<file path="src/rtl/dmem_arbiter_if.sv">
// Data-memory requester port: request fields in, grant and
// one-cycle response back out.
interface dmem_arbiter_if;
  logic        req;
  logic        we;
  logic [1:0]  size;
  logic [31:0] addr;
  logic [31:0] wdata;
  logic        gnt;
  logic        rvalid;
  logic [31:0] rdata;
  logic        err;

  modport master (
    output req, we, size, addr, wdata,
    input  gnt, rvalid, rdata, err
  );

  modport slave (
    input  req, we, size, addr, wdata,
    output gnt, rvalid, rdata, err
  );
endinterface

</file>
<file path="src/rtl/dmem_arbiter.sv">
// Core/DMA data-memory arbiter with bounded DMA starvation and
// fixed one-cycle response latency for every granted access.
module dmem_arbiter #(
  parameter int unsigned STARVE_LIMIT = 4
) (
  input  logic         clk,
  input  logic         rst,
  dmem_arbiter_if.slave c,
  dmem_arbiter_if.slave d,
  output logic         mem_en,
  output logic         mem_we,
  output logic [1:0]   mem_size,
  output logic [31:0]  mem_addr,
  output logic [31:0]  mem_wdata,
  input  logic [31:0]  mem_rdata
);

  localparam logic [3:0] LIMIT = 4'(STARVE_LIMIT);

  logic [3:0]  starve_cnt;
  logic [3:0]  starve_nxt;
  logic        both;
  logic        dma_win;
  logic        c_gnt;
  logic        d_gnt;
  logic        any_gnt;
  logic        sel_we;
  logic [1:0]  sel_size;
  logic [31:0] sel_addr;
  logic [31:0] sel_wdata;
  logic        sel_legal;

  logic        resp_valid;
  logic        resp_owner;
  logic        resp_read;
  logic        resp_err;

  function automatic logic legal_f(
    input logic [1:0] s,
    input logic [1:0] a
  );
    logic ok;
    case (s)
      2'b00:   ok = 1'b1;
      2'b01:   ok = ~a[0];
      2'b11:   ok = (a == 2'b00);
      default: ok = 1'b0;
    endcase
    return ok;
  endfunction

  assign both    = c.req & d.req;
  assign dma_win = both & (starve_cnt == LIMIT);
  assign c_gnt   = ~rst & c.req & ~dma_win;
  assign d_gnt   = ~rst & d.req & (~c.req | dma_win);
  assign any_gnt = c_gnt | d_gnt;

  assign c.gnt = c_gnt;
  assign d.gnt = d_gnt;

  always_comb begin
    sel_we    = 1'b0;
    sel_size  = 2'b00;
    sel_addr  = '0;
    sel_wdata = '0;
    unique case (1'b1)
      c_gnt: begin
        sel_we    = c.we;
        sel_size  = c.size;
        sel_addr  = c.addr;
        sel_wdata = c.wdata;
      end
      d_gnt: begin
        sel_we    = d.we;
        sel_size  = d.size;
        sel_addr  = d.addr;
        sel_wdata = d.wdata;
      end
      default: ;
    endcase
  end

  assign sel_legal = legal_f(sel_size, sel_addr[1:0]);

  // Illegal accesses are consumed but never reach memory.
  always_comb begin
    mem_en    = 1'b0;
    mem_we    = 1'b0;
    mem_size  = 2'b00;
    mem_addr  = '0;
    mem_wdata = '0;
    if (any_gnt && sel_legal) begin
      mem_en    = 1'b1;
      mem_we    = sel_we;
      mem_size  = sel_size;
      mem_addr  = sel_addr;
      mem_wdata = sel_wdata;
    end
  end

  always_comb begin
    starve_nxt = starve_cnt;
    if (d_gnt || !d.req) begin
      starve_nxt = '0;
    end else if (both && c_gnt) begin
      if (starve_cnt < LIMIT) starve_nxt = starve_cnt + 4'd1;
      else                    starve_nxt = LIMIT;
    end
  end

  always_ff @(posedge clk) begin
    if (rst) starve_cnt <= '0;
    else     starve_cnt <= starve_nxt;
  end

  always_ff @(posedge clk) begin
    if (rst) begin
      resp_valid <= 1'b0;
      resp_owner <= 1'b0;
      resp_read  <= 1'b0;
      resp_err   <= 1'b0;
    end else if (any_gnt) begin
      resp_valid <= 1'b1;
      resp_owner <= d_gnt;
      resp_read  <= sel_legal & ~sel_we;
      resp_err   <= ~sel_legal;
    end else begin
      resp_valid <= 1'b0;
    end
  end

  // Gating by rst drops a response whose grant preceded reset.
  logic c_own;
  logic d_own;

  assign c_own = ~rst & resp_valid & ~resp_owner;
  assign d_own = ~rst & resp_valid & resp_owner;

  assign c.rvalid = c_own;
  assign c.err    = c_own & resp_err;
  assign c.rdata  = (c_own && resp_read) ? mem_rdata : '0;

  assign d.rvalid = d_own;
  assign d.err    = d_own & resp_err;
  assign d.rdata  = (d_own && resp_read) ? mem_rdata : '0;

endmodule

</file>
<file path="src/flat_wrapper.sv">
// flat-port wrapper written by rule: the top's interface ports become plain ports
module dmem_arbiter_flat 
#(
  parameter int unsigned STARVE_LIMIT = 4
)
  (clk, rst, mem_en, mem_we, mem_size, mem_addr, mem_wdata, mem_rdata, c_req, c_we, c_size, c_addr, c_wdata, c_gnt, c_rvalid, c_rdata, c_err, d_req, d_we, d_size, d_addr, d_wdata, d_gnt, d_rvalid, d_rdata, d_err);
  dmem_arbiter_if c_i ();
  dmem_arbiter_if d_i ();
  input  logic clk;
  input  logic rst;
  output logic mem_en;
  output logic mem_we;
  output logic [1:0] mem_size;
  output logic [31:0] mem_addr;
  output logic [31:0] mem_wdata;
  input  logic [31:0] mem_rdata;
  input wire logic [$bits(c_i.req)-1:0] c_req;
  input wire logic [$bits(c_i.we)-1:0] c_we;
  input wire logic [$bits(c_i.size)-1:0] c_size;
  input wire logic [$bits(c_i.addr)-1:0] c_addr;
  input wire logic [$bits(c_i.wdata)-1:0] c_wdata;
  output wire logic [$bits(c_i.gnt)-1:0] c_gnt;
  output wire logic [$bits(c_i.rvalid)-1:0] c_rvalid;
  output wire logic [$bits(c_i.rdata)-1:0] c_rdata;
  output wire logic [$bits(c_i.err)-1:0] c_err;
  input wire logic [$bits(d_i.req)-1:0] d_req;
  input wire logic [$bits(d_i.we)-1:0] d_we;
  input wire logic [$bits(d_i.size)-1:0] d_size;
  input wire logic [$bits(d_i.addr)-1:0] d_addr;
  input wire logic [$bits(d_i.wdata)-1:0] d_wdata;
  output wire logic [$bits(d_i.gnt)-1:0] d_gnt;
  output wire logic [$bits(d_i.rvalid)-1:0] d_rvalid;
  output wire logic [$bits(d_i.rdata)-1:0] d_rdata;
  output wire logic [$bits(d_i.err)-1:0] d_err;
  assign c_i.req = c_req;
  assign c_i.we = c_we;
  assign c_i.size = c_size;
  assign c_i.addr = c_addr;
  assign c_i.wdata = c_wdata;
  assign c_gnt = c_i.gnt;
  assign c_rvalid = c_i.rvalid;
  assign c_rdata = c_i.rdata;
  assign c_err = c_i.err;
  assign d_i.req = d_req;
  assign d_i.we = d_we;
  assign d_i.size = d_size;
  assign d_i.addr = d_addr;
  assign d_i.wdata = d_wdata;
  assign d_gnt = d_i.gnt;
  assign d_rvalid = d_i.rvalid;
  assign d_rdata = d_i.rdata;
  assign d_err = d_i.err;
  dmem_arbiter #(.STARVE_LIMIT(STARVE_LIMIT)) u_core (.clk(clk), .rst(rst), .c(c_i), .d(d_i), .mem_en(mem_en), .mem_we(mem_we), .mem_size(mem_size), .mem_addr(mem_addr), .mem_wdata(mem_wdata), .mem_rdata(mem_rdata));
endmodule
</file>
<file path="config.mk">
export PLATFORM = ihp-sg13g2
export DESIGN_NAME = dmem_arbiter_flat
export DESIGN_NICKNAME = d
export VERILOG_FILES = /design/src/rtl/dmem_arbiter_if.sv /design/src/rtl/dmem_arbiter.sv /design/src/flat_wrapper.sv
export SDC_FILE = /design/constraint.sdc
export NUM_CORES = 1
export LEC_CHECK = 0
export ABC_AREA = 1
export BUFFER_PORTS_ARGS = -buffer_cell sg13g2_buf_2
export CORE_MARGIN = 20
export CORE_UTILIZATION = 33
export CTS_CLUSTER_SIZE = 6
export DETAILED_ROUTE_END_ITERATION = 6
export GPL_TIMING_DRIVEN = 0
export PLACE_DENSITY = 0.83
export SLEW_MARGIN = 20
export SYNTH_ARGS = -nofsm -noshare
export SYNTH_HDL_FRONTEND = slang
export SYNTH_SLANG_ARGS = --single-unit
export TNS_END_PERCENT = 100
</file>
<file path="constraint.sdc">
create_clock -name clk -period 1.32 [get_ports clk]
set_clock_uncertainty 0.05 [all_clocks]
set_input_delay 0.132 -clock clk [delete_from_list [all_inputs] [get_ports clk]]
set_output_delay 0.132 -clock clk [all_outputs]
set_load 0.02 [all_outputs]
</file>
# ---- After elaboration in Yosys (flattened, before gate mapping)
# Index checks and enable logic that the tools add are counted.
dict set report classes {
  n_mux 14
  addsub 1
  n_lt_le_gt_ge 1
  n_reduce_logical 9
  bitwise_logic 21
  n_eq_ne 3
}
# cell n
set ops {}
lappend ops {{32-bit 2-to-1 mux} 4}
lappend ops {{32-bit case mux with 2 select lines} 2}
lappend ops {{1-bit AND} 12}
lappend ops {{1-bit NOT} 7}
lappend ops {{4-bit by 1-bit adder with 4-bit output (second input constant)} 1}
lappend ops {{4-bit by 3-bit == test with 1-bit output (second input constant)} 1}
lappend ops {{1-bit logical AND} 4}
lappend ops {{2-bit logical NOT} 2}
lappend ops {{4-bit by 3-bit less-than comparator with 1-bit output (second input constant)} 1}
lappend ops {{4-bit 2-to-1 mux} 1}
lappend ops {{2-bit case mux with 2 select lines} 1}
lappend ops {{1-bit 2-to-1 mux} 3}
lappend ops {{1-bit case mux with 3 select lines} 1}
lappend ops {{2-bit by 1-bit == test with 1-bit output (second input constant)} 1}
lappend ops {{2-bit == test (second input constant)} 1}
lappend ops {{2-bit 2-to-1 mux} 1}
lappend ops {{1-bit bitwise OR} 2}
lappend ops {{1-bit case mux with 2 select lines} 1}
lappend ops {{2-bit OR reduction} 1}
lappend ops {{1-bit logical NOT} 1}
lappend ops {{1-bit logical OR} 1}
dict set report totals {
  inputBits 170
  reg_bits 8
}

# ---- Longest topological paths before layout
# Gate-level depths: netlist of the first run.
dict set report depth {
  ltp_word 9
  mapped_depth 14
  depth_no_buf 12
}

# ---- Worst setup path after synthesis of the first run
# Ideal clock, no wire load.
dict set report synth_timing {
  path_type {register -> output}
  from {register u_core.starve_cnt[2]}
  to {output mem_wdata[11]}
  path_buffers 2
  required_time_ps 1138
  stages_incl_launch_ff 15
  slack_ps -8
  arrival_time_ps 1146
  cell_sequence {dfrbpq_1 nand2_1 inv_2 nand2_2 nand2_2 nand2_2 nor2b_2 nor2_1 nor2_2 nand2_2 a21oi_2 inv_4 buf_16 buf_8 nor2_2}
}
dict set report synth_between {
  elab_chain_len 9
  elab_cells_between_ends 18
}
# item line
set synth_lines {}
lappend synth_lines {{start, declared} dmem_arbiter.sv:20} ;# logic [3:0] starve_cnt;
lappend synth_lines {{start signal, assigned} dmem_arbiter.sv:113} ;# else starve_cnt <= starve_nxt;
lappend synth_lines {{4-bit by 3-bit == test with 1-bit output *} dmem_arbiter.sv:53} ;# assign dma_win = both & (starve_cnt == LIMIT);
lappend synth_lines {{1-bit AND *} dmem_arbiter.sv:53}
lappend synth_lines {{1-bit bitwise OR or 1-bit NOT (tied branches)} {dmem_arbiter.sv:55, dmem_arbiter.sv:54}}
lappend synth_lines {{1-bit AND (on tied branches)} {dmem_arbiter.sv:55, dmem_arbiter.sv:54}}
lappend synth_lines {{2-bit case mux with 2 select lines or 32-bit case mux with 2 select lines (tied branches)} dmem_arbiter.sv:66} ;# unique case (1'b1)
lappend synth_lines {{2-bit == test (tied with other cells)} dmem_arbiter.sv:43} ;# case (s)
lappend synth_lines {{1-bit case mux with 3 select lines} dmem_arbiter.sv:43}
lappend synth_lines {{1-bit logical AND} dmem_arbiter.sv:92} ;# if (any_gnt && sel_legal) begin
lappend synth_lines {{32-bit 2-to-1 mux *} dmem_arbiter.sv:92}
lappend synth_lines {{end, declared} flat_wrapper.sv:15} ;# output logic [31:0] mem_wdata;
# Mark *: on every way between the ends. The rest lies on a longest branch, timed or not.

# ---- Worst setup path in the final report of the first run
dict set report layout_timing {
  from {register u_core.starve_cnt[2]}
  to {output mem_addr[19]}
}
dict set report layout_between {
  elab_chain_len 9
  elab_cells_between_ends 17
}
# item line
set layout_lines {}
lappend layout_lines {{4-bit by 3-bit == test with 1-bit output *} dmem_arbiter.sv:53}
lappend layout_lines {{1-bit AND *} dmem_arbiter.sv:53}
lappend layout_lines {{1-bit bitwise OR or 1-bit NOT (tied branches)} {dmem_arbiter.sv:55, dmem_arbiter.sv:54}}
lappend layout_lines {{1-bit AND (on tied branches)} {dmem_arbiter.sv:55, dmem_arbiter.sv:54}}
lappend layout_lines {{2-bit case mux with 2 select lines or 32-bit case mux with 2 select lines (tied branches)} dmem_arbiter.sv:66}
lappend layout_lines {{2-bit == test (tied with other cells)} dmem_arbiter.sv:43}
lappend layout_lines {{1-bit case mux with 3 select lines} dmem_arbiter.sv:43}
lappend layout_lines {{1-bit logical AND} dmem_arbiter.sv:92}
lappend layout_lines {{32-bit 2-to-1 mux *} dmem_arbiter.sv:92}
lappend layout_lines {{end, declared} flat_wrapper.sv:14} ;# output logic [31:0] mem_addr;
# Marked as above.

==> results of run 1 <==
## sequential cells by signal, summed over array words and instances, names as in the netlist
name               flops
u_core.resp_owner      1
u_core.starve_cnt      3
u_core.resp_read       1
u_core.resp_valid      1
u_core.resp_err        1
## cell families after synthesis
group	after synthesis	synth area share [%]
buffers and inverters	70	21.0
DFF	7	10.6
other	1	0.224
AOI/OAI and AO/OA	68	22.8
and+or+nand+nor	168	45.4
## power by group through the flow
stage          Clock [mW]  Combinational [mW]  Sequential (mW)
2_1_floorplan           0               0.330            0.304
3_3_place_gp            0               0.602            0.305
3_5_place_dp            0               0.641            0.305
4_1_cts             0.132               0.791            0.304
5_1_grt             0.142               0.884            0.304
6_report            0.132               0.843            0.303
## repair_timing
item	CTS	global route
pin swaps	13	6
endpoints found under the hold margin	0	0
gates resized for setup	73	25
setup buffers	22	11
endpoints found under the setup margin	116	118
## path summary, 6_finish.rpt
path                                           from                             end  slack (ns)
setup / recovery  u_core.starve_cnt[2]$_SDFFE_PP0P_                    mem_addr[19]       -0.37
hold / removal                                  rst   u_core.resp_read$_SDFFE_PP0P_        0.09
setup reg to reg  u_core.starve_cnt[2]$_SDFFE_PP0P_   u_core.resp_read$_SDFFE_PP0P_        0.15
hold reg to reg      u_core.resp_owner$_SDFFE_PP0P_  u_core.resp_owner$_SDFFE_PP0P_        0.27
## cells in the final DEF, fill, tap and decap left out, types with 3 or more instances in the layout
cell type        instances
sg13g2_nand2_1           4
sg13g2_a21oi_1           3
sg13g2_buf_1            49
sg13g2_nand2_2          12
sg13g2_buf_4            10
sg13g2_buf_8            32
sg13g2_buf_2           286
sg13g2_inv_2             3
sg13g2_inv_1            41
sg13g2_buf_16           13
sg13g2_nand3_1           5
sg13g2_nor2_2           60
sg13g2_a22oi_1          63
sg13g2_nor2_1           73
sg13g2_dfrbpq_1          5
sg13g2_nor3_1            4
sg13g2_tiehi             7
sg13g2_nand4_1           3
## final cells by class
type	instances	area [um^2]	share of cell area [%]
clock inverters	1	5.44	0.0736
plain buffers	25	443	5.99
clock buffers	3	43.5	0.589
tie cells	7	50.8	0.687
multi-input cells	236	2270	30.7
flip-flops and latches	7	347	4.69
repair buffers	364	3980	53.9
inverters	44	250	3.39
## routing by layer
metal | up-vias | part of all wire [%] | GRT usage (%) | wire [um]
Metal4 | 4 | 4.8 | 0.144 | 931
Metal3 | 156 | 50 | 21.8 | 9770
Metal2 | 1637 | 45 | 28.6 | 8840
Metal1 | 1777 | - | - | -
Metal5 | - | 0.051 | 0 | 10
## worst reg2reg max path, stage by stage, from the launching register on
cell and delay (ns):
sg13g2_dfrbpq_2 0.19, sg13g2_nand2_2 0.03, sg13g2_inv_2 0.03, sg13g2_nand2_2 0.06, sg13g2_nand3_1 0.11, sg13g2_nor2b_1 0.12, sg13g2_nor2_2 0.08, sg13g2_nor2_2 0.07
sg13g2_nand2_2 0.06, sg13g2_buf_1 0.08, sg13g2_nand2_1 0.05, sg13g2_nand3_1 0.07, sg13g2_a21oi_1 0.07
## per-stage QoR
| stage | hold WS (ns) | instances |
|---|---|---|
| 6_report | 0.0906 | 687 |
| 3_5_place_dp | 0.212 | 654 |
| 5_1_grt | 0.0955 | 687 |
| 3_3_place_gp | 0.209 | 627 |
| 2_1_floorplan | 0.135 | 320 |
| 4_1_cts | 0.0938 | 679 |
==> flow_summary.rst, run 1 <==
.. list-table::
   :header-rows: 1

   * - Metric
     - Value
   * - Worst hold path stage count
     - 2
   * - Height of the chip
     - 139 um
   * - Wire length of the first global-routing pass
     - 26200 um
   * - Top fanout value on the critical path
     - 8
   * - Maximum number of pins on one net before global-route repair
     - 9
   * - Number of core rows
     - 25
   * - Number of global-route vias before repair
     - 3396
   * - Standard cell with the maximum stage delay on the critical path
     - sg13g2_dfrbpq_2
   * - Final ANT Viol Nets
     - 0
   * - Clock transition at the registers of the reported paths
     - 0.03 ns
   * - Shortest period the worst path allows
     - between 1.5 and 2 ns
   * - Post-synthesis instance area
     - 0.00325 mm^2
   * - Share of post-route cells with drive strength above 1
     - between 60% and 70%
   * - Worst EP required
     - 1.14 ns
   * - Routed length per placed instance
     - 28.5 um
   * - Summed negative setup slack over all endpoints
     - -22.56 ns
   * - Net count reported at finish
     - around 860
   * - Filler cell count in the final layout
     - 394
   * - Router iterations before antenna repair
     - 5
   * - I/O Pins
     - 308
   * - RePlAce Congestion
     - 0.664
   * - Final std cell area, no fill
     - 0.00739 mm^2
   * - CP Launch Type
     - flop
   * - Routed wire length
     - 19600 um
   * - Most used flip-flop cell after synthesis
     - sg13g2_dfrbpq_1
   * - Leakage component of the power
     - 216 nW
   * - Antenna diode count
     - 0
   * - Antenna violations before repair
     - 0
   * - Worst min-delay path category
     - input port to flop
   * - H-tree depth
     - 1
   * - Via density
     - between 5 and 6
   * - Portion of total power attributed to the clock network
     - 10.3%
   * - Area added between synthesis and finish
     - 128%
   * - Number of buffers on the longest clock path
     - 2
   * - Kind of end point of the critical path
     - primary output
   * - Main area contributors after synthesis
     - sg13g2_a22oi_1 21%, sg13g2_nor2_1 18%, sg13g2_nor2_2 18%
   * - Number of cells on the worst reg-to-reg path
     - 12
   * - Later-pin clock latency in the skew report
     - 0.16 ns
   * - Net switching component of the power
     - 0.418 mW
   * - Post-synthesis sequential element count
     - 7
   * - Area leader, netlist
     - sg13g2_a22oi_1
   * - Sum of overflow across all layers after global routing
     - 0
   * - Post-route clock period utilization
     - 128%
   * - Post-Place Setup Slack
     - -0.750 ns
   * - DRC violations left
     - 0
   * - Most common cell in the netlist
     - sg13g2_nor2_1
   * - Die W
     - approximately 140 um
   * - Ratio of total power to cell area
     - approximately 170 mW/mm^2
   * - Number of buffers added on ports
     - 307
   * - Sequential Power Share
     - about a quarter
   * - Warning count from the yosys run
     - 1
   * - Root buf cell
     - sg13g2_buf_4
   * - Max capacitance violation total
     - 0
   * - Max-fanout violation count
     - 0
   * - Internal power
     - between 0.8 and 0.9 mW
   * - CTS sink count
     - 7
   * - Proportion of synthesized chip area in sequential cells
     - 10.6%
   * - Critical path's largest stage delay
     - 0.19 ns
   * - Cts bufs inserted
     - 3
   * - Library cells used by synthesis
     - 27
   * - Synth top area share
     - 21.1%
   * - Total half-perimeter wirelength after legalization and detailed placement
     - 16400 um
   * - Worst path bufs/invs
     - 7
   * - Cell-by-cell trace of the critical path
     - nand2_2, inv_2, nand2_2, nand3_1, nor2b_1, nor2_2, nor2_2, nand2_2, a21oi_2, inv_4, buf_16, buf_16, buf_16, buf_16, nor2_2, buf_2
   * - Crit path DAT
     - between 1.5 and 2 ns
   * - Post-Syn Area per Cell
     - 10.3 um^2
   * - Gate family responsible for the most delay along the worst path
     - simple AND/OR/NAND/NOR gates
   * - Crit. path cell count
     - 16
   * - Type of the worst setup path
     - flop to primary output
   * - Worst-case vdd ir drop
     - about 0.0033 V
   * - Number of standard cells after synthesis
     - 314
   * - Run status
     - finished, violations left
   * - Worst slew pin tran
     - 0.216 ns
   * - Total via count in the routed design
     - 3574
   * - Final number of hold-violating endpoints
     - 0
   * - Setup Viol. Count Final
     - 101
   * - Post-route core utilization
     - 79.1%
   * - Crit-path most repeated cell
     - sg13g2_buf_16
   * - Post-DP Area
     - ~0.0063 mm^2
   * - Most instantiated cells after synthesis
     - 80 x sg13g2_nor2_1, 63 x sg13g2_a22oi_1, 53 x sg13g2_nor2_2, 41 x sg13g2_inv_1, 14 x sg13g2_buf_1
   * - Die area
     - 0.0194 mm^2
   * - Fin. max-slew vios
     - 0
   * - Count of hold-fix buffers inserted at cts
     - 0
   * - Min setup slack post-route
     - -0.371 ns
   * - Number of tapcells
     - 0
   * - Highest Clock Rate
     - a little under 600 MHz
   * - Overall power of the completed layout
     - about 1.3 mW
   * - Fraction of power consumed by combinational cells
     - 66.0%
   * - Effective utilization at floorplan
     - about a third
   * - Sw Share
     - between 30% and 40%
   * - Core Footprint
     - ~0.0093 mm^2
   * - Unrepaired setup endpoints after global routing
     - yes
   * - Initial drt markers
     - ~270
   * - CTS tree
     - built
   * - Worst-case headroom to the max-slew limit
     - between 90 and 100%
   * - Violations in the final reports
     - negative setup slack
   * - All-Layer GR Usage
     - 12.4%
(Power assumes the default switching activity.)
==> inputs of run 2 (changes only) <==
==> constraint.sdc (replaced) <==
create_clock -name clk -period 1.32 [get_ports clk]
set_clock_uncertainty 0.05 [all_clocks]
set_input_delay 0.132 -clock clk [delete_from_list [all_inputs] [get_ports clk]]
set_output_delay 0.132 -clock clk [all_outputs]
set_load 0.05 [all_outputs]
==> flow_summary.rst, run 2 (same netlist as run 1, synthesis figures left out) <==
.. list-table::
   :header-rows: 1

   * - Metric
     - Value
   * - Total via count in the routed design
     - 4260 (was 3574)
   * - Unrepaired setup endpoints after global routing
     - yes (unchanged)
   * - Via density
     - 6.13 (was 5.20)
   * - CTS tree
     - built (unchanged)
   * - Ratio of total power to cell area
     - 185 mW/mm^2 (was 173 mW/mm^2)
   * - Maximum number of pins on one net before global-route repair
     - 9 (unchanged)
   * - Number of standard cells in the layout, taps in and fillers out
     - 695 (was 687)
   * - CTS sink count
     - 7 (unchanged)
   * - Later-pin clock latency in the skew report
     - 0.16 ns (about the same)
   * - Cts bufs inserted
     - 3 (unchanged)
   * - Initial drt markers
     - 515 (was 272)
   * - Area added between synthesis and finish
     - 166% (was 128%)
   * - Final number of hold-violating endpoints
     - 0 (unchanged)
   * - Most used cells in the layout excluding fill and tap cells
     - 234 x sg13g2_buf_2, 127 x sg13g2_nor2_2, 77 x sg13g2_buf_8 (was 286 x sg13g2_buf_2, 73 x sg13g2_nor2_1, 63 x sg13g2_a22oi_1)
   * - Clock transition at the registers of the reported paths
     - 0.03 ns (about the same)
   * - CP Launch Type
     - flop (unchanged)
   * - Number of buffers on the longest clock path
     - 2 (unchanged)
   * - Final ANT Viol Nets
     - 0 (unchanged)
   * - Beginning of the worst register-to-register path
     - u_core.starve_cnt[0]$_SDFFE_PP0P_ (was u_core.starve_cnt[2]$_SDFFE_PP0P_)
   * - Router iterations before antenna repair
     - 5 (unchanged)
   * - Worst-case vdd ir drop
     - 0.00357 V (was 0.00328 V)
   * - Root buf cell
     - sg13g2_buf_4 (unchanged)
   * - Shortest period the worst path allows
     - 1.91 ns (was 1.69 ns)
   * - Filler cell count in the final layout
     - 205 (was 394)
   * - Post-route clock period utilization
     - 144% (was 128%)
   * - Number of flip-flops under the largest register name
     - 3 (unchanged)
   * - Worst slew pin tran
     - 0.206 ns (was 0.216 ns)
   * - Run status
     - finished, violations left (unchanged)
   * - Worst hold path startpoint
     - rst (unchanged)
   * - Die area
     - 0.0194 mm^2 (unchanged)
   * - Number of buffers added on ports
     - 307 (unchanged)
   * - Worst min-delay path category
     - input port to flop (unchanged)
   * - Worst slack on hold paths
     - 0.116 ns (was 0.0906 ns)
   * - RePlAce Congestion
     - 0.690 (was 0.664)
   * - Fin. max-slew vios
     - 0 (unchanged)
   * - Wire length of the first global-routing pass
     - 32000 um (was 26200 um)
   * - Combined area of the multi-input logic cells
     - 0.00254 mm^2 (was 0.00227 mm^2)
   * - DRC violations left
     - 0 (unchanged)
   * - Worst EP required
     - 1.14 ns (about the same)
   * - Share of post-route cells with drive strength above 1
     - 73.7% (was 61.4%)
   * - I/O Pins
     - 308 (unchanged)
   * - Number of core rows
     - 25 (unchanged)
   * - Post-DP Area
     - 0.00660 mm^2 (was 0.00630 mm^2)
   * - Antenna diode count
     - 0 (unchanged)
   * - Setup Viol. Count Final
     - 70 (was 101)
   * - Cells after DPL
     - 654 (unchanged)
   * - Routed wire length
     - 27400 um (was 19600 um)
   * - Post-Place Setup Slack
     - -0.823 ns (was -0.750 ns)
   * - Worst setup path startpoint
     - u_core.starve_cnt[0]$_SDFFE_PP0P_ (was u_core.starve_cnt[2]$_SDFFE_PP0P_)
   * - Crit path DAT
     - 1.72 ns (was 1.51 ns)
   * - Net count reported at finish
     - 866 (was 858)
   * - Storage element area
     - 347 um^2 (unchanged)
   * - Core Footprint
     - 0.00934 mm^2 (unchanged)
   * - Effective utilization at floorplan
     - 34.7% (unchanged)
   * - Antenna violations before repair
     - 0 (unchanged)
   * - All-Layer GR Usage
     - 15.4% (was 12.4%)
   * - Leakage component of the power
     - 197 nW (was 216 nW)
   * - Top fanout value on the critical path
     - 7 (was 8)
   * - Violations in the final reports
     - negative setup slack (unchanged)
   * - Summed negative setup slack over all endpoints
     - -34.14 ns (was -22.56 ns)
   * - Number of tapcells
     - 0 (unchanged)
   * - Final std cell area, no fill
     - 0.00865 mm^2 (was 0.00739 mm^2)
   * - Number of global-route vias before repair
     - 3673 (was 3396)
   * - Largest Register
     - u_core.starve_cnt (unchanged)
   * - Height of the chip
     - 139 um (unchanged)
   * - Kind of end point of the critical path
     - primary output (unchanged)
   * - Min setup slack post-route
     - -0.585 ns (was -0.371 ns)
   * - Routed length per placed instance
     - 39.5 um (was 28.5 um)
   * - Die W
     - 139 um (unchanged)
   * - H-tree depth
     - 1 (unchanged)
   * - Sum of overflow across all layers after global routing
     - 0 (unchanged)
   * - Most common cell after layout, fill and taps aside
     - sg13g2_buf_2 (unchanged)
   * - Type of the worst setup path
     - flop to primary output (unchanged)
   * - Worst-case headroom to the max-slew limit
     - 91.8% (was 91.4%)
   * - Overall power of the completed layout
     - 1.60 mW (was 1.28 mW)
   * - Post-route core utilization
     - 92.5% (was 79.1%)
   * - Highest Clock Rate
     - 525 MHz (was 591 MHz)
   * - Max-fanout violation count
     - 0 (unchanged)
   * - Max capacitance violation total
     - 0 (unchanged)
   * - Total half-perimeter wirelength after legalization and detailed placement
     - 16700 um (was 16400 um)
[run 2: final cells by class]
cell class | instances | share of cell area, %
flip-flops and latches | 7 | 4.01
inverters | 44 | 2.92
clock inverters | 1 | 0.0629
clock buffers | 3 | 0.504
plain buffers | 26 | 5.39
repair buffers | 371 | 57.2
multi-input cells | 236 | 29.3
tie cells | 7 | 0.587
[run 2: where the power goes]
group / internal, mW / switching, mW
sequential: 0.299 / 0.00457
combinational: 0.586 / 0.577
clock: 0.0851 / 0.0470
total: 0.970 / 0.629
[run 2: worst paths after layout]
check	slack [ns]	endpoint	cells past startpoint
worst max-delay path	-0.59	mem_addr[31]	16
worst min-delay path	0.12	u_core.resp_owner$_SDFFE_PP0P_	2
worst max register to register	-0.18	u_core.resp_read$_SDFFE_PP0P_	15
worst min register to register	0.22	u_core.starve_cnt[0]$_SDFFE_PP0P_	1
[run 2: critical path, cell delays in order (launching register included)]
cell and delay, ns:
sg13g2_dfrbpq_2 0.19, sg13g2_nor2_2 0.08, sg13g2_nand2_2 0.10, sg13g2_nand2_2 0.09, sg13g2_nand2_2 0.09, sg13g2_nor2b_2 0.07
sg13g2_nor2_2 0.06, sg13g2_nor2_2 0.07, sg13g2_nand2_2 0.07, sg13g2_a21oi_2 0.13, sg13g2_inv_4 0.06, sg13g2_buf_16 0.08
sg13g2_buf_16 0.08, sg13g2_buf_1 0.09, sg13g2_buf_8 0.09, sg13g2_nor2_2 0.09, sg13g2_buf_8 0.12
[run 2: routing by layer]
metal	track usage (%)	part of all wire (%)	vias to the layer above	routed length, um
Metal5	0	0.13	-	35
Metal4	0.673	14	9	3790
Metal3	26.0	46	477	12500
Metal2	36.3	40	1984	11100
Metal1	-	-	1790	-
[run 2: repair_timing]
item	CTS	global route
hold buffers	0	0
setup buffers	21	20
endpoints found under the hold margin	0	0
endpoints found under the setup margin	116	120
gates resized for setup	192	54
pin swaps	13	13
==> inputs of run 3 (changes only) <==
--- a/config.mk
+++ b/config.mk
@@ -12,7 +12,7 @@
 export CTS_CLUSTER_SIZE = 6
 export DETAILED_ROUTE_END_ITERATION = 6
 export GPL_TIMING_DRIVEN = 0
-export PLACE_DENSITY = 0.83
+export PLACE_DENSITY = 0.82
 export SLEW_MARGIN = 20
 export SYNTH_ARGS = -nofsm -noshare
 export SYNTH_HDL_FRONTEND = slang
==> flow_summary.rst, run 3 (same netlist as run 1, synthesis figures left out) <==
.. list-table::
   :header-rows: 1

   * - Metric
     - Value
   * - Root buf cell
     - sg13g2_buf_4 (unchanged)
   * - Unrepaired setup endpoints after global routing
     - yes (unchanged)
   * - Cells after DPL
     - 654 (unchanged)
   * - Worst slew pin tran
     - 0.207 ns (was 0.206 ns)
   * - Net count reported at finish
     - 856 (was 866)
   * - Router iterations before antenna repair
     - 5 (unchanged)
   * - Worst EP required
     - 1.14 ns (about the same)
   * - Worst-case vdd ir drop
     - 0.00533 V (was 0.00357 V)
   * - Total half-perimeter wirelength after legalization and detailed placement
     - 16800 um (was 16700 um)
   * - Number of core rows
     - 25 (unchanged)
   * - Overall power of the completed layout
     - 1.57 mW (was 1.60 mW)
   * - Clock transition at the registers of the reported paths
     - 0.03 ns (about the same)
   * - Number of buffers added on ports
     - 307 (unchanged)
   * - WL Metal3
     - 11800 um (was 12500 um)
   * - Die area
     - 0.0194 mm^2 (unchanged)
   * - Crit path DAT
     - 1.69 ns (was 1.72 ns)
   * - Post-route core utilization
     - 90.8% (was 92.5%)
   * - H-tree depth
     - 1 (unchanged)
   * - CTS sink count
     - 7 (unchanged)
   * - Antenna diode count
     - 0 (unchanged)
   * - Final number of hold-violating endpoints
     - 0 (unchanged)
   * - All-Layer GR Usage
     - 14.9% (was 15.4%)
   * - Number of buffers on the longest clock path
     - 2 (unchanged)
   * - Total via count in the routed design
     - 4088 (was 4260)
   * - Routed wire length on Metal4
     - 2530 um (was 3790 um)
   * - CTS tree
     - built (unchanged)
   * - Storage element area
     - 348 um^2 (was 347 um^2)
   * - Highest Clock Rate
     - 535 MHz (was 525 MHz)
   * - Run status
     - finished, violations left (unchanged)
   * - Routed wire length
     - 25500 um (was 27400 um)
   * - Leakage component of the power
     - 200 nW (was 197 nW)
   * - Max capacitance violation total
     - 0 (unchanged)
   * - Most common cell after layout, fill and taps aside
     - sg13g2_buf_2 (unchanged)
   * - Filler cell count in the final layout
     - 226 (was 205)
   * - Most used cells in the layout excluding fill and tap cells
     - 241 x sg13g2_buf_2, 127 x sg13g2_nor2_2, 79 x sg13g2_buf_8 (was 234 x sg13g2_buf_2, 127 x sg13g2_nor2_2, 77 x sg13g2_buf_8)
   * - Setup Viol. Count Final
     - 68 (was 70)
   * - Die W
     - 139 um (unchanged)
   * - Worst hold path stage count
     - 2 (unchanged)
   * - Area added between synthesis and finish
     - 161% (was 166%)
   * - Initial drt markers
     - 469 (was 515)
   * - Fin. max-slew vios
     - 0 (unchanged)
   * - RePlAce Congestion
     - 0.674 (was 0.690)
   * - Number of tapcells
     - 0 (unchanged)
   * - I/O Pins
     - 308 (unchanged)
   * - Sum of overflow across all layers after global routing
     - 0 (unchanged)
   * - Shortest period the worst path allows
     - 1.87 ns (was 1.91 ns)
   * - Height of the chip
     - 139 um (unchanged)
   * - Antenna violations before repair
     - 0 (unchanged)
   * - Type of the worst setup path
     - flop to primary output (unchanged)
   * - Maximum number of pins on one net before global-route repair
     - 9 (unchanged)
   * - Max-fanout violation count
     - 0 (unchanged)
   * - Combined area of the multi-input logic cells
     - 0.00253 mm^2 (was 0.00254 mm^2)
   * - Number of flip-flops under the largest register name
     - 3 (unchanged)
   * - Wire length of the first global-routing pass
     - 31100 um (was 32000 um)
   * - Share of post-route cells with drive strength above 1
     - 74.2% (was 73.7%)
   * - Ratio of total power to cell area
     - 185 mW/mm^2 (about the same)
   * - Routed length per placed instance
     - 37.2 um (was 39.5 um)
   * - Later-pin clock latency in the skew report
     - 0.16 ns (about the same)
   * - Worst-case headroom to the max-slew limit
     - 91.8% (about the same)
   * - Cts bufs inserted
     - 3 (unchanged)
   * - Largest Register
     - u_core.starve_cnt (unchanged)
   * - Top fanout value on the critical path
     - 7 (unchanged)
   * - Post-route clock period utilization
     - 142% (was 144%)
   * - Effective utilization at floorplan
     - 34.7% (unchanged)
   * - Min setup slack post-route
     - -0.549 ns (was -0.585 ns)
   * - CP Launch Type
     - flop (unchanged)
   * - Number of cells on the worst reg-to-reg path
     - 12 (was 15)
   * - Final ANT Viol Nets
     - 0 (unchanged)
   * - Via density
     - 5.97 (was 6.13)
   * - Violations in the final reports
     - negative setup slack (unchanged)
   * - Number of standard cells in the layout, taps in and fillers out
     - 685 (was 695)
   * - Wire length on Metal2
     - 11100 um (about the same)
   * - DRC violations left
     - 0 (unchanged)
   * - Kind of end point of the critical path
     - primary output (unchanged)
   * - Number of global-route vias before repair
     - 3751 (was 3673)
   * - Core Footprint
     - 0.00934 mm^2 (unchanged)
   * - Worst min-delay path category
     - input port to flop (unchanged)
-- run 3: changes by cell type in the layout (fill, tap and decap cells not counted), moves of 2 or more --
cell	delta
sg13g2_buf_4	-12
sg13g2_buf_2	+7
sg13g2_buf_1	-6
sg13g2_inv_2	+3
sg13g2_buf_8	+2
sg13g2_inv_1	-2
sg13g2_nand2_1	+2
sg13g2_nand2_2	-2
-- run 3: final cells by class --
cell class / count / share of cell area, %
timing repair buffer: 362 / 56.4
clock buffer: 3 / 0.513
tie: 7 / 0.599
multi-input combinational: 236 / 29.8
sequential: 7 / 4.11
buffer: 25 / 5.58
inverter: 44 / 2.97
clock inverter: 1 / 0.0641
-- run 3: per-stage QoR --
stage / TNS, ns / worst slack (ns) / instance area, um^2 / hold slack (ns)
after floorplan: -12.37 / -0.207 / 3620 / 0.135
after global placement: -7.99 / -0.163 / 6400 / 0.208
after detailed placement: -41.32 / -0.830 / 6600 / 0.217
after CTS: -23.08 / -0.401 / 8070 / 0.108
after global routing: -37.57 / -0.618 / 8490 / 0.114
final: -32.71 / -0.549 / 8490 / 0.111
-- run 3: repair_timing --
item / CTS / global route
endpoints found under the setup margin: 116 / 115
pin swaps: 12 / 12
resized for setup: 188 / 44
hold buffers: 0 / 0
setup buffers: 14 / 14
-- run 3: worst max-delay path, stage by stage, from the launching register on --
cell and delay (ns):
sg13g2_dfrbpq_2 0.19, sg13g2_nand2_2 0.03, sg13g2_inv_2 0.03, sg13g2_nand2_2 0.06, sg13g2_nand3_1 0.11, sg13g2_nor2b_1 0.16
sg13g2_nor2_2 0.10, sg13g2_nor2_2 0.07, sg13g2_nand2_2 0.07, sg13g2_a21oi_2 0.13, sg13g2_inv_4 0.06, sg13g2_buf_16 0.08
sg13g2_buf_16 0.08, sg13g2_buf_16 0.08, sg13g2_buf_1 0.07, sg13g2_nor2_2 0.09, sg13g2_buf_8 0.12
-- run 3: worst paths after layout --
kind	startpoint	endpoint	slack [ns]
max	u_core.starve_cnt[2]$_SDFFE_PP0P_	mem_addr[6]	-0.55
min	rst	u_core.resp_err$_SDFFE_PP0P_	0.11
max reg2reg	u_core.starve_cnt[2]$_SDFFE_PP0P_	u_core.resp_read$_SDFFE_PP0P_	0.01
min reg2reg	u_core.starve_cnt[2]$_SDFFE_PP0P_	u_core.starve_cnt[0]$_SDFFE_PP0P_	0.22
-- run 3: layer usage --
layer	part of all wire [%]	global-route usage, %	vias to the layer above
Metal1	-	-	1777
Metal2	44	33.7	1980
Metal3	46	24.9	326
Metal4	9.9	2.14	5
Metal5	0.11	0	-
-- run 3: power by group --
part,internal (mW),switching (mW)
clock network,0.0851,0.0484
registers,0.299,0.00466
logic,0.576,0.557
total,0.961,0.611
